===== config.mk =====
export PLATFORM = ihp-sg13g2
export DESIGN_NAME = multicycle_controller
export DESIGN_NICKNAME = d
export VERILOG_FILES = /design/src/rtl/multicycle_controller_pkg.sv /design/src/rtl/multicycle_controller_alu_decoder.sv /design/src/rtl/multicycle_controller.sv
export SDC_FILE = /design/constraint.sdc
export NUM_CORES = 1
export LEC_CHECK = 0
export BUFFER_PORTS_ARGS = -buffer_cell sg13g2_buf_2
export CORE_AREA = 20 20 83 86
export DETAILED_ROUTE_END_ITERATION = 8
export DIE_AREA = 0 0 103 106
export SYNTH_ARGS = -nofsm -noshare
export SYNTH_HDL_FRONTEND = slang
export SYNTH_SLANG_ARGS = --single-unit

===== constraint.sdc =====
create_clock -name clk -period 1.2 [get_ports clk]
set_input_delay 0.24 -clock clk [delete_from_list [all_inputs] [get_ports clk]]
set_output_delay 0.24 -clock clk [all_outputs]
set_load 0.05 [all_outputs]

===== src/rtl/multicycle_controller_pkg.sv =====
// ============================================================================
// multicycle_controller_pkg : shared states, opcodes and mux/ALU encodings
// Revision: 1.0
// ============================================================================
`default_nettype none

package multicycle_controller_pkg;

    typedef enum logic [3:0] {
        S_FETCH    = 4'd0,
        S_DECODE   = 4'd1,
        S_MEMADR   = 4'd2,
        S_MEMREAD  = 4'd3,
        S_MEMWB    = 4'd4,
        S_MEMWRITE = 4'd5,
        S_EXECR    = 4'd6,
        S_EXECI    = 4'd7,
        S_ALUWB    = 4'd8,
        S_BRANCH   = 4'd9,
        S_JAL      = 4'd10
    } state_t;

    localparam logic [6:0] OP_LOAD   = 7'b0000011;
    localparam logic [6:0] OP_STORE  = 7'b0100011;
    localparam logic [6:0] OP_RTYPE  = 7'b0110011;
    localparam logic [6:0] OP_ITYPE  = 7'b0010011;
    localparam logic [6:0] OP_BRANCH = 7'b1100011;
    localparam logic [6:0] OP_JAL    = 7'b1101111;

    localparam logic [2:0] ALU_ADD = 3'b000;
    localparam logic [2:0] ALU_SUB = 3'b001;
    localparam logic [2:0] ALU_AND = 3'b010;
    localparam logic [2:0] ALU_OR  = 3'b011;
    localparam logic [2:0] ALU_SLT = 3'b101;

    localparam logic [1:0] ALUOP_ADD   = 2'b00;
    localparam logic [1:0] ALUOP_SUB   = 2'b01;
    localparam logic [1:0] ALUOP_FUNCT = 2'b10;

    localparam logic [1:0] SRCA_PC    = 2'b00;
    localparam logic [1:0] SRCA_OLDPC = 2'b01;
    localparam logic [1:0] SRCA_REGA  = 2'b10;

    localparam logic [1:0] SRCB_REGB = 2'b00;
    localparam logic [1:0] SRCB_IMM  = 2'b01;
    localparam logic [1:0] SRCB_FOUR = 2'b10;

    localparam logic [1:0] RES_ALUREG = 2'b00;
    localparam logic [1:0] RES_MEM    = 2'b01;
    localparam logic [1:0] RES_ALUOUT = 2'b10;

    localparam logic [1:0] IMM_I = 2'b00;
    localparam logic [1:0] IMM_S = 2'b01;
    localparam logic [1:0] IMM_B = 2'b10;
    localparam logic [1:0] IMM_J = 2'b11;

endpackage

`default_nettype wire


===== src/rtl/multicycle_controller_alu_decoder.sv =====
// ============================================================================
// alu_decoder : maps alu_op / funct fields to the ALU control code
// Revision: 1.0
// ============================================================================
`default_nettype none

module alu_decoder
    import multicycle_controller_pkg::*;
(
    input  logic [1:0] alu_op,
    input  logic [2:0] funct3,
    input  logic       op5,
    input  logic       funct7b5,
    output logic [2:0] alu_ctrl
);

    always_comb begin
        alu_ctrl = ALU_ADD;
        case (alu_op)
            ALUOP_SUB: alu_ctrl = ALU_SUB;
            ALUOP_FUNCT: begin
                case (funct3)
                    // Only R-type (op5=1) may subtract; addi ignores bit 30.
                    3'b000:  alu_ctrl = (op5 & funct7b5) ? ALU_SUB : ALU_ADD;
                    3'b010:  alu_ctrl = ALU_SLT;
                    3'b110:  alu_ctrl = ALU_OR;
                    3'b111:  alu_ctrl = ALU_AND;
                    default: alu_ctrl = ALU_ADD;
                endcase
            end
            default: alu_ctrl = ALU_ADD;
        endcase
    end

endmodule

`default_nettype wire


===== src/rtl/multicycle_controller.sv =====
// ============================================================================
// multicycle_controller : RISC-V multicycle main FSM with ALU decode
// Revision: 1.0
// ============================================================================
`default_nettype none

module multicycle_controller
    import multicycle_controller_pkg::*;
(
    input  logic       clk,
    input  logic       reset,
    input  logic [6:0] op,
    input  logic [2:0] funct3,
    input  logic       funct7b5,
    input  logic       zero,
    input  logic       mem_ready,
    output logic       pc_write,
    output logic       ir_write,
    output logic       reg_write,
    output logic       mem_write,
    output logic       mem_req,
    output logic       adr_src,
    output logic [1:0] alu_src_a,
    output logic [1:0] alu_src_b,
    output logic [1:0] result_src,
    output logic [1:0] imm_src,
    output logic [2:0] alu_ctrl,
    output logic       illegal_op
);

    state_t     state;
    state_t     next_state;
    logic [1:0] alu_op;

    always_ff @(posedge clk or posedge reset) begin
        if (reset) state <= S_FETCH;
        else       state <= next_state;
    end

    always_comb begin
        next_state = state;
        pc_write   = 1'b0;
        ir_write   = 1'b0;
        reg_write  = 1'b0;
        mem_write  = 1'b0;
        mem_req    = 1'b0;
        adr_src    = 1'b0;
        alu_src_a  = SRCA_PC;
        alu_src_b  = SRCB_REGB;
        result_src = RES_ALUREG;
        imm_src    = IMM_I;
        alu_op     = ALUOP_ADD;
        illegal_op = 1'b0;
        case (state)
            S_FETCH: begin
                mem_req    = 1'b1;
                alu_src_b  = SRCB_FOUR;
                result_src = RES_ALUOUT;
                ir_write   = mem_ready;
                pc_write   = mem_ready;
                if (mem_ready) next_state = S_DECODE;
            end
            S_DECODE: begin
                alu_src_a = SRCA_OLDPC;
                alu_src_b = SRCB_IMM;
                imm_src   = IMM_B;
                case (op)
                    OP_LOAD, OP_STORE: next_state = S_MEMADR;
                    OP_RTYPE:          next_state = S_EXECR;
                    OP_ITYPE:          next_state = S_EXECI;
                    OP_BRANCH:         next_state = S_BRANCH;
                    OP_JAL:            next_state = S_JAL;
                    default: begin
                        next_state = S_FETCH;
                        illegal_op = 1'b1;
                    end
                endcase
            end
            S_MEMADR: begin
                alu_src_a = SRCA_REGA;
                alu_src_b = SRCB_IMM;
                if (op == OP_STORE) begin
                    imm_src    = IMM_S;
                    next_state = S_MEMWRITE;
                end else begin
                    next_state = S_MEMREAD;
                end
            end
            S_MEMREAD: begin
                mem_req = 1'b1;
                adr_src = 1'b1;
                if (mem_ready) next_state = S_MEMWB;
            end
            S_MEMWB: begin
                result_src = RES_MEM;
                reg_write  = 1'b1;
                next_state = S_FETCH;
            end
            S_MEMWRITE: begin
                mem_req   = 1'b1;
                mem_write = 1'b1;
                adr_src   = 1'b1;
                if (mem_ready) next_state = S_FETCH;
            end
            S_EXECR: begin
                alu_src_a  = SRCA_REGA;
                alu_op     = ALUOP_FUNCT;
                next_state = S_ALUWB;
            end
            S_EXECI: begin
                alu_src_a  = SRCA_REGA;
                alu_src_b  = SRCB_IMM;
                alu_op     = ALUOP_FUNCT;
                next_state = S_ALUWB;
            end
            S_ALUWB: begin
                reg_write  = 1'b1;
                next_state = S_FETCH;
            end
            S_BRANCH: begin
                alu_src_a  = SRCA_REGA;
                alu_op     = ALUOP_SUB;
                pc_write   = zero;
                next_state = S_FETCH;
            end
            S_JAL: begin
                alu_src_a  = SRCA_OLDPC;
                alu_src_b  = SRCB_FOUR;
                pc_write   = 1'b1;
                next_state = S_ALUWB;
            end
            default: next_state = S_FETCH;
        endcase
    end

    alu_decoder u_alu_decoder (
        .alu_op   (alu_op),
        .funct3   (funct3),
        .op5      (op[5]),
        .funct7b5 (funct7b5),
        .alu_ctrl (alu_ctrl)
    );

endmodule

`default_nettype wire


==> reports/metrics.csv, run 1 <==
metric,value,unit
CTS tree,done,
worst-case clock buffer depth,2,
Synth Cell Area,0.00116,mm²
critical path's top delay family,buffers and inverters,
Crit Path Class,reg -> out,
Max Fclk,0.848,GHz
Seq cells post-synth,4,
WL per Instance,23.0,µm
final net count,158,
Post-Syn Nets,112,
post-synthesis compound-gate area fraction,17.9,%
Max Slew Vio Count,0,
Lkg Pwr,143,nW
crit path cell chain,buf_8 -> nand2b_1 -> or3_1 -> o21ai_1 -> buf_4,
largest family of logic cells by synthesized area,simple AND/OR/NAND/NOR gates,
chip width,103,µm
TAP cells,0,
Syn. warnings,1,
die area,0.0109,mm²
io pins,33,
max-fanout violation count,0,
"Avg Cell Area, Syn",11.9,µm²
remaining global-route overflow,0,
share of cells above drive strength 1,37.6,%
hold buffer count at CTS,0,
maximum vdd drop,4630,µV
skew final,1.93,ps
Hold Crit Class,in -> async,
post-route ant nets,0,
RSZ-0062 raised after global routing,yes,
Post-route DRC,0,
Initial Util,30.7,%
Initial DRC Count,47,
R2R Path Start,state[1]$_DFFE_PP0P_,
Final Hold Fails,0,
final worst path period share,98.3,%
"slowest stage delay, CP",200,ps
cell count after synthesis,97,
vias post-DR,801,
cell accounting for the most synthesized area,dfrbpq_1,
Yosys cell types,33,
largest net degree at the start of global routing,9,
first-pass GRT wire length,4870,µm
clock latency on the worst-skew pair,140,ps
Final Critical Period,1180,ps
dominant cells by area after synthesis,"dfrbpq_1 (17%), nor2_1 (6.9%), a21oi_1 (6.3%)",
Inserted Diodes,0,
Rows,16,
Biggest register,state,
Max Cap Viol,0,
pwr dens,751,mW/mm²
drt via density,5.68,
mux cell area share after synthesis,3.29,%
input/output buffers,32,
run status,"finished, final reports clean",
Worst Setup End Kind,output pin,
final setup margin,20.4,ps
GR Util All Layers,3.98,%
worst path required time,960,ps
synthesis-to-finish area growth,37.1,%
post-DP HPWL,2730,µm
die height,106,µm
vias in the first global route,809,
H-tree Lvls,1,
initial antenna violation count,0,
CTS root buffer,buf_2,
registers with the most flip-flops,state: 4 flops,
area share of the largest cell type after synthesis,16.9,%
Worst Tran Pin Value,172,ps
crit-path max FO,8,
TritonCTS Sinks,4,
TritonCTS Buffers,3,
CP Buf/Inv Count,2,
pre-CTS WS,15.1,ps
Core Footprint,0.00377,mm²
sequential area share after synthesis,16.9,%
"Power, Total",1.19,mW
area share of and/or/nand/nor cells after synthesis,45.0,%
Worst EP arrival,940,ps
TritonRoute pass-1 iters,4,
routability cong.,0.511,
Rel. slew slack,93.1,%
clock transition at the registers of the reported paths,30,ps
setup violators final,0,
max reg flops,4,
critical path launch point type,register,
total detailed-routing wirelength,3250,µm
slowest CP cell,dfrbpq_2,
Hold WS,368,ps
XOR/XNOR Fraction of Synth Area,3.76,%
crit path from,state[1]$_DFFE_PP0P_,
through the flow:
stage                     util [%]  instances  area (µm²)  setup TNS (ps)
after floorplan                  -         97        1180            -286
after global placement        38.8        137        1470               0
after detailed placement      38.8        137        1470               0
after CTS                     40.3        140        1520               0
after global routing          42.1        141        1590            -144
final                         42.1        141        1590               0
placed cells by master, fill, tap and decap left out, types with 3 or more instances in the layout:
cell / count
nand2b_1: 3
o21ai_1: 7
nor4_1: 3
a22oi_1: 4
or2_1: 4
a21oi_1: 8
buf_2: 30
and2_1: 3
nand2_1: 3
buf_4: 3
dfrbpq_2: 4
inv_1: 5
buf_8: 4
nor2b_1: 7
buf_1: 14
nor2_1: 11
nor3_2: 5
cells in the mapped netlist (all sizes together):
library cell and number:
nor2 12, nor2b 9, a21oi 8, buf 7
nor3 7, o21ai 7, inv 6, a22oi 4
dfrbpq 4, nand2 4, nor4 4, or2 4
and2 3, nand2b 3, mux2 2, nand3 2
nand4 2, xnor2 2, a21o 1, a221oi 1
and3 1, and4 1, nand3b 1, or3 1
xor2 1
layer usage:
layer / share of wire, % / wire (µm) / track usage [%]
Metal5: 0 / 0 / 0
Metal2: 59 / 1930 / 11.3
Metal4: 3.3 / 107 / 0
Metal3: 37 / 1210 / 5.53
cell type report:
class                      instances  area (µm²)
inverter                           6        34.5
fill                             259        2190
sequential                         4         203
timing repair buffer              48         484
multi-input combinational         80         838
clock buffer                       3        27.2
where the power goes:
| group | switching, mW | internal [mW] |
|---|---|---|
| logic | 0.541 | 0.313 |
| registers | 0.0329 | 0.223 |
| clock network | 0.0332 | 0.0487 |
final timing paths:
path                                        endpoint  cells past startpoint  slack (ps)
min in group clk                state[0]$_DFFE_PP0P_                      4         370
worst max-delay path                     alu_ctrl[0]                      5          20
worst max register to register  state[1]$_DFFE_PP0P_                      6         280
worst min-delay path            state[3]$_DFFE_PP0P_                      2         370
max in group asynchronous       state[0]$_DFFE_PP0P_                      2         810
worst min register to register  state[2]$_DFFE_PP0P_                      2         400
logic make-up (layout without fill, tap and decap cells):
| group | Yosys count | after routing |
|---|---|---|
| mux | 2 | 2 |
| buf+inv | 13 | 57 |
| flops | 4 | 4 |
| xor+xnor | 3 | 3 |
| compound gates | 21 | 21 |
| simple gates | 54 | 54 |
timing repair:
item,4_1_cts,5_1_grt
endpoints found under the setup margin,8,8
gates resized for setup,7,10
gates cloned,0,0
setup buffers,0,1
pin swaps,1,3
Power figures use the tool's default switching activity.
==> inputs of run 2 (changes only) <==
--- a/config.mk
+++ b/config.mk
@@ -5,10 +5,11 @@
 export SDC_FILE = /design/constraint.sdc
 export NUM_CORES = 1
 export LEC_CHECK = 0
+export ABC_AREA = 1
 export BUFFER_PORTS_ARGS = -buffer_cell sg13g2_buf_2
-export CORE_AREA = 20 20 83 86
+export CORE_AREA = 18 18 81 84
 export DETAILED_ROUTE_END_ITERATION = 8
-export DIE_AREA = 0 0 103 106
+export DIE_AREA = 0 0 99 102
 export SYNTH_ARGS = -nofsm -noshare
 export SYNTH_HDL_FRONTEND = slang
 export SYNTH_SLANG_ARGS = --single-unit
==> reports/metrics.csv, run 2 <==
metric,value,unit
Crit Path Class,reg -> out,
critical path's top delay family,simple AND/OR/NAND/NOR gates,
area of the multi-input gates,604,µm²
TAP cells,0,
pre-CTS WS,33.8,ps
routability cong.,0.509,
sequential area share after synthesis,21.9,%
registers with the most flip-flops,state: 4 flops,
initial antenna violation count,0,
"leading cell types in the layout, fill and taps excluded","buf_2 (28), nand2_1 (21), inv_1 (18)",
first-pass GRT wire length,4160,µm
WL per Instance,19.2,µm
Reg area,201,µm²
"Power, Total",1.43,mW
Post-route DRC,0,
Rows,17,
Hold Crit Class,reg -> reg,
total detailed-routing wirelength,2730,µm
most frequent cell after synthesis,nand2_1,
vias in the first global route,656,
"Avg Cell Area, Syn",9.52,µm²
cell accounting for the most synthesized area,dfrbpq_1,
Biggest register,state,
die area,0.0101,mm²
Worst Tran Pin Value,182,ps
GR Util All Layers,3.72,%
Final Hold Fails,0,
crit-path max FO,4,
run status,"finished, final reports clean",
skew final,2.64,ps
TritonRoute pass-1 iters,4,
max reg flops,4,
most used flip-flop cell after synthesis,dfrbpq_1,
critical path launch point type,register,
Post-Syn Nets,109,
CTS root buffer,buf_2,
crit path cell chain,inv_1 -> nor2_2 -> inv_2 -> nor2_2 -> inv_2 -> nor4_2 -> buf_8,
CTS tree,done,
cell count after synthesis,94,
Max Cap Viol,0,
grt peak-use layer,Metal2,
post-DP HPWL,2280,µm
Post-synth top cells,"nand2_1 (22), inv_1 (21), nor2_1 (12)",
Syn. warnings,1,
RSZ-0062 raised after global routing,yes,
remaining global-route overflow,0,
Yosys cell types,17,
die height,102,µm
TritonCTS Buffers,3,
Max Slew Vio Count,0,
clock latency on the worst-skew pair,140,ps
share of cells above drive strength 1,41.5,%
Synth Cell Area,894,µm²
post-route ant nets,0,
io pins,33,
worst-case clock buffer depth,2,
Metal2 Usage GRT,11.2,%
Lkg Pwr,164,nW
input/output buffers,32,
Rel. slew slack,92.7,%
H-tree Lvls,1,
Initial DRC Count,58,
drt via density,4.91,
setup violators final,0,
final-layout fill cell count,295,
Metal3 GRT Util,4.42,%
vias post-DR,697,
area share of the largest cell type after synthesis,21.9,%
Worst Setup End Kind,output pin,
dominant cells by area after synthesis,"dfrbpq_1 (22%), nand2_1 (18%), inv_1 (13%)",
CP Buf/Inv Count,4,
synthesis-to-finish area growth,63.1,%
"slowest stage delay, CP",190,ps
Metal4 usage,0,%
final net count,159,
final setup margin,47.6,ps
clock transition at the registers of the reported paths,30,ps
max-fanout violation count,0,
Initial Util,22.3,%
final worst path period share,96.0,%
largest net degree at the start of global routing,6,
Inserted Diodes,0,
worst path required time,960,ps
slowest CP cell,dfrbpq_2,
Worst EP arrival,910,ps
Seq cells post-synth,4,
chip width,99,µm
"commonest non-fill, non-tap cell in the layout",buf_2,
pwr dens,978,mW/mm²
Max Fclk,0.868,GHz
Core Footprint,0.00401,mm²
Final Critical Period,1150,ps
maximum vdd drop,7360,µV
TritonCTS Sinks,4,
run 2: cell count changes after synthesis, moves of 4 or more:
cell     previous run  this run
nand2_1             4        22
inv_1               5        21
nand3_1             2        10
nor2b_1             8         1
o21ai_1             7         1
a21oi_1             8         4
a22oi_1             4         0
or2_1               4         0
run 2: kinds of logic (layout without fill, tap and decap cells):
group	after synthesis	count (layout)	share of synthesized area (%)
simple gates	61	61	57.8
buf+inv	24	72	15.2
compound gates	5	5	5.07
flops	4	4	21.9
run 2: per-stage QoR:
stage               std cells  area (µm²)  TNS [ps]  hold WS [ps]  utilization [%]
floorplan                  94         916     -79.1           296                -
global placement          129        1230         0           376             30.6
detailed placement        129        1230         0           364             30.6
CTS                       132        1280     -3.02           373             31.8
global route              142        1460      -128           388             36.4
finish                    142        1460         0           371             36.4
run 2: area by class of cell:
cell class	count	area share (%)
repair buffers	45	33.2
multi-input cells	66	41.4
inverters	24	9.70
clock buffers	3	1.87
flip-flops and latches	4	13.8
run 2: worst paths after layout:
kind | cells past startpoint | slack [ps] | from | end
worst max-delay path | 7 | 50 | state[2]$_DFFE_PP0P_ | alu_ctrl[2]
worst min-delay path | 2 | 370 | state[1]$_DFFE_PP0P_ | state[1]$_DFFE_PP0P_
worst max register to register | 8 | 200 | state[3]$_DFFE_PP0P_ | state[0]$_DFFE_PP0P_
worst min register to register | 2 | 370 | state[1]$_DFFE_PP0P_ | state[1]$_DFFE_PP0P_
max in group asynchronous | 2 | 800 | reset | state[2]$_DFFE_PP0P_
min in group asynchronous | 2 | 380 | reset | state[1]$_DFFE_PP0P_
run 2: metal layers:
metal	wire length, µm	share of wire [%]	vias to the layer above
Metal2	1740	64	298
Metal1	-	-	387
Metal3	939	34	10
Metal5	1	0.037	-
Metal4	42	1.5	2
run 2: report_power, final:
part	switching (mW)	total [mW]	internal (mW)
clock network	0.0348	0.0837	0.0488
logic	0.696	1.09	0.397
registers	0.0167	0.249	0.233
run 2: tightest hold or removal path, delay by kind of cell, from the launching register on:
family           cells  cell delay [ps]
flip-flops           1              200
AND/OR/NAND/NOR      2              130
run 2: repair_timing:
action / in CTS / in global routing
hold buffers: 0 / 0
setup buffers: 0 / 10
hold endpoints to repair: 0 / 0
pin swaps: 0 / 8
gates resized for setup: 4 / 22
endpoints found under the setup margin: 7 / 12
==> inputs of run 3 (changes only) <==
--- a/config.mk
+++ b/config.mk
@@ -8,6 +8,7 @@
 export ABC_AREA = 1
 export BUFFER_PORTS_ARGS = -buffer_cell sg13g2_buf_2
 export CORE_AREA = 18 18 81 84
+export CTS_BUF_LIST = sg13g2_buf_8 sg13g2_buf_16
 export DETAILED_ROUTE_END_ITERATION = 8
 export DIE_AREA = 0 0 99 102
 export SYNTH_ARGS = -nofsm -noshare
==> reports/metrics.csv, run 3 (same netlist as run 2, synthesis figures left out) <==
metric,value,unit
Hold Crit Start,state[1]$_DFFE_PP0P_,
Hold Crit Class,reg -> reg,
H-tree Lvls,1,
initial antenna violation count,0,
Logic pwr share,66.7,%
synthesis-to-finish area growth,57.8,%
"leading cell types in the layout, fill and taps excluded","buf_2 (26), nand2_1 (21), inv_1 (20)",
"commonest non-fill, non-tap cell in the layout",buf_2,
Initial DRC Count,61,
Inserted Diodes,0,
hold buffer count at CTS,0,
Worst EP arrival,930,ps
worst path required time,960,ps
crit-path max FO,5,
slowest CP cell,dfrbpq_1,
drt via density,4.99,
RSZ-0062 raised after global routing,yes,
first-pass GRT wire length,4150,µm
WL per Instance,19.5,µm
hold path endpoint,state[1]$_DFFE_PP0P_,
Reg power frac,17.1,%
vias in the first global route,651,
Worst Tran Pin Value,184,ps
Lkg Pwr,165,nW
pwr dens,1020,mW/mm²
GR Util All Layers,3.72,%
Core Footprint,0.00401,mm²
Hold Path Depth,2,
placed cells,129,
Internal,710,µW
routability cong.,0.509,
Clock power frac,16.2,%
CP Buf/Inv Count,3,
io pins,33,
switching share of total power,50.7,%
area of the multi-input gates,604,µm²
Rel. slew slack,92.7,%
Hold WS,374,ps
post-DP HPWL,2280,µm
total negative slack,0,ps
registers with the most flip-flops,state: 4 flops,
CTS tree,done,
crit path from,state[1]$_DFFE_PP0P_,
total detailed-routing wirelength,2670,µm
critical path's top delay family,buffers and inverters,
Post-route DRC,0,
post-route ant nets,0,
TritonCTS Sinks,4,
largest net degree at the start of global routing,6,
Worst Setup End Kind,output pin,
r2r worst-path depth,8,
critical path launch point type,register,
TritonCTS Buffers,3,
Crit Path Class,reg -> out,
remaining global-route overflow,0,
CTS root buffer,buf_8,
max-fanout violation count,0,
final net count,154,
setup violators final,0,
input/output buffers,32,
final non-filler cell total,137,
Final Critical Period,1170,ps
Final Hold Fails,0,
die height,102,µm
final worst path period share,97.2,%
chip width,99,µm
"slowest stage delay, CP",210,ps
crit path cell chain,inv_1 -> nor2_2 -> inv_2 -> nor4_2 -> buf_8,
maximum vdd drop,5690,µV
R2R Path Start,state[3]$_DFFE_PP0P_,
Max Fclk,0.857,GHz
vias post-DR,684,
TritonRoute pass-1 iters,4,
Reg area,200,µm²
skew final,0.723,ps
max reg flops,4,
clock latency on the worst-skew pair,120,ps
Critical R2R Capture,state[0]$_DFFE_PP0P_,
Initial Util,22.3,%
final-layout fill cell count,299,
"Power, Total",1.44,mW
Max Cap Viol,0,
share of cells above drive strength 1,40.1,%
Biggest register,state,
Max Slew Vio Count,0,
Sw Pwr,730,µW
clock transition at the registers of the reported paths,20,ps
run status,"finished, final reports clean",
worst-case clock buffer depth,2,
Rows,17,
die area,0.0101,mm²
R2R setup slack,300,ps
TAP cells,0,
==> run 3: per-stage QoR <==
| step | setup slack (ps) | utilization [%] | cell area [µm²] |
|---|---|---|---|
| after floorplan | -79.1 | - | 916 |
| after global placement | 73.2 | 30.6 | 1230 |
| after detailed placement | 33.8 | 30.6 | 1230 |
| after CTS | 12.3 | 32.5 | 1300 |
| after global routing | -38.7 | 35.2 | 1410 |
| final | 33.3 | 35.2 | 1410 |
==> run 3: how the worst max path moves through the flow <==
stage                  end  slack, ps  depth (start not counted)
2_1_floorplan   illegal_op        -80                          6
3_3_place_gp    imm_src[0]         70                          7
3_5_place_dp    imm_src[0]         30                          7
4_1_cts         imm_src[0]         10                          6
5_1_grt        alu_ctrl[2]        -40                          7
6_report       alu_ctrl[2]         30                          5
==> run 3: timing repair <==
item	4_1_cts	5_1_grt
setup buffers	0	5
gates resized for setup	1	15
setup endpoints to repair	3	9
pin swaps	0	5
==> run 3: cell type report <==
class / count / area share [%]
flip-flops and latches: 4 / 14.1
clock buffers: 3 / 5.01
repair buffers: 40 / 28.3
multi-input cells: 66 / 42.8
inverters: 24 / 9.77
==> run 3: power groups by stage <==
stage | logic, mW | registers [mW] | clock network [mW]
detailed placement | 0.887 | 0.246 | 0
floorplan | 0.621 | 0.252 | 0
global placement | 0.881 | 0.247 | 0
global route | 1.03 | 0.249 | 0.243
CTS | 0.892 | 0.245 | 0.236
finish | 0.961 | 0.247 | 0.233
==> run 3: layer usage <==
layer	global-route usage, %	wire (µm)	part of all wire [%]
Metal2	11.3	1630	61
Metal3	4.35	905	34
Metal4	0	138	5.2
Metal5	0	0	0
==> run 3: worst reg2reg max path: stages (launching register included) <==
cell and delay [ps]:
dfrbpq_2 190, nor2_2 110, nand2_2 90, inv_2 40, nand2_2 70, nand3_1 110, nand2_2 70, nand2_1 50
nand2_1 40
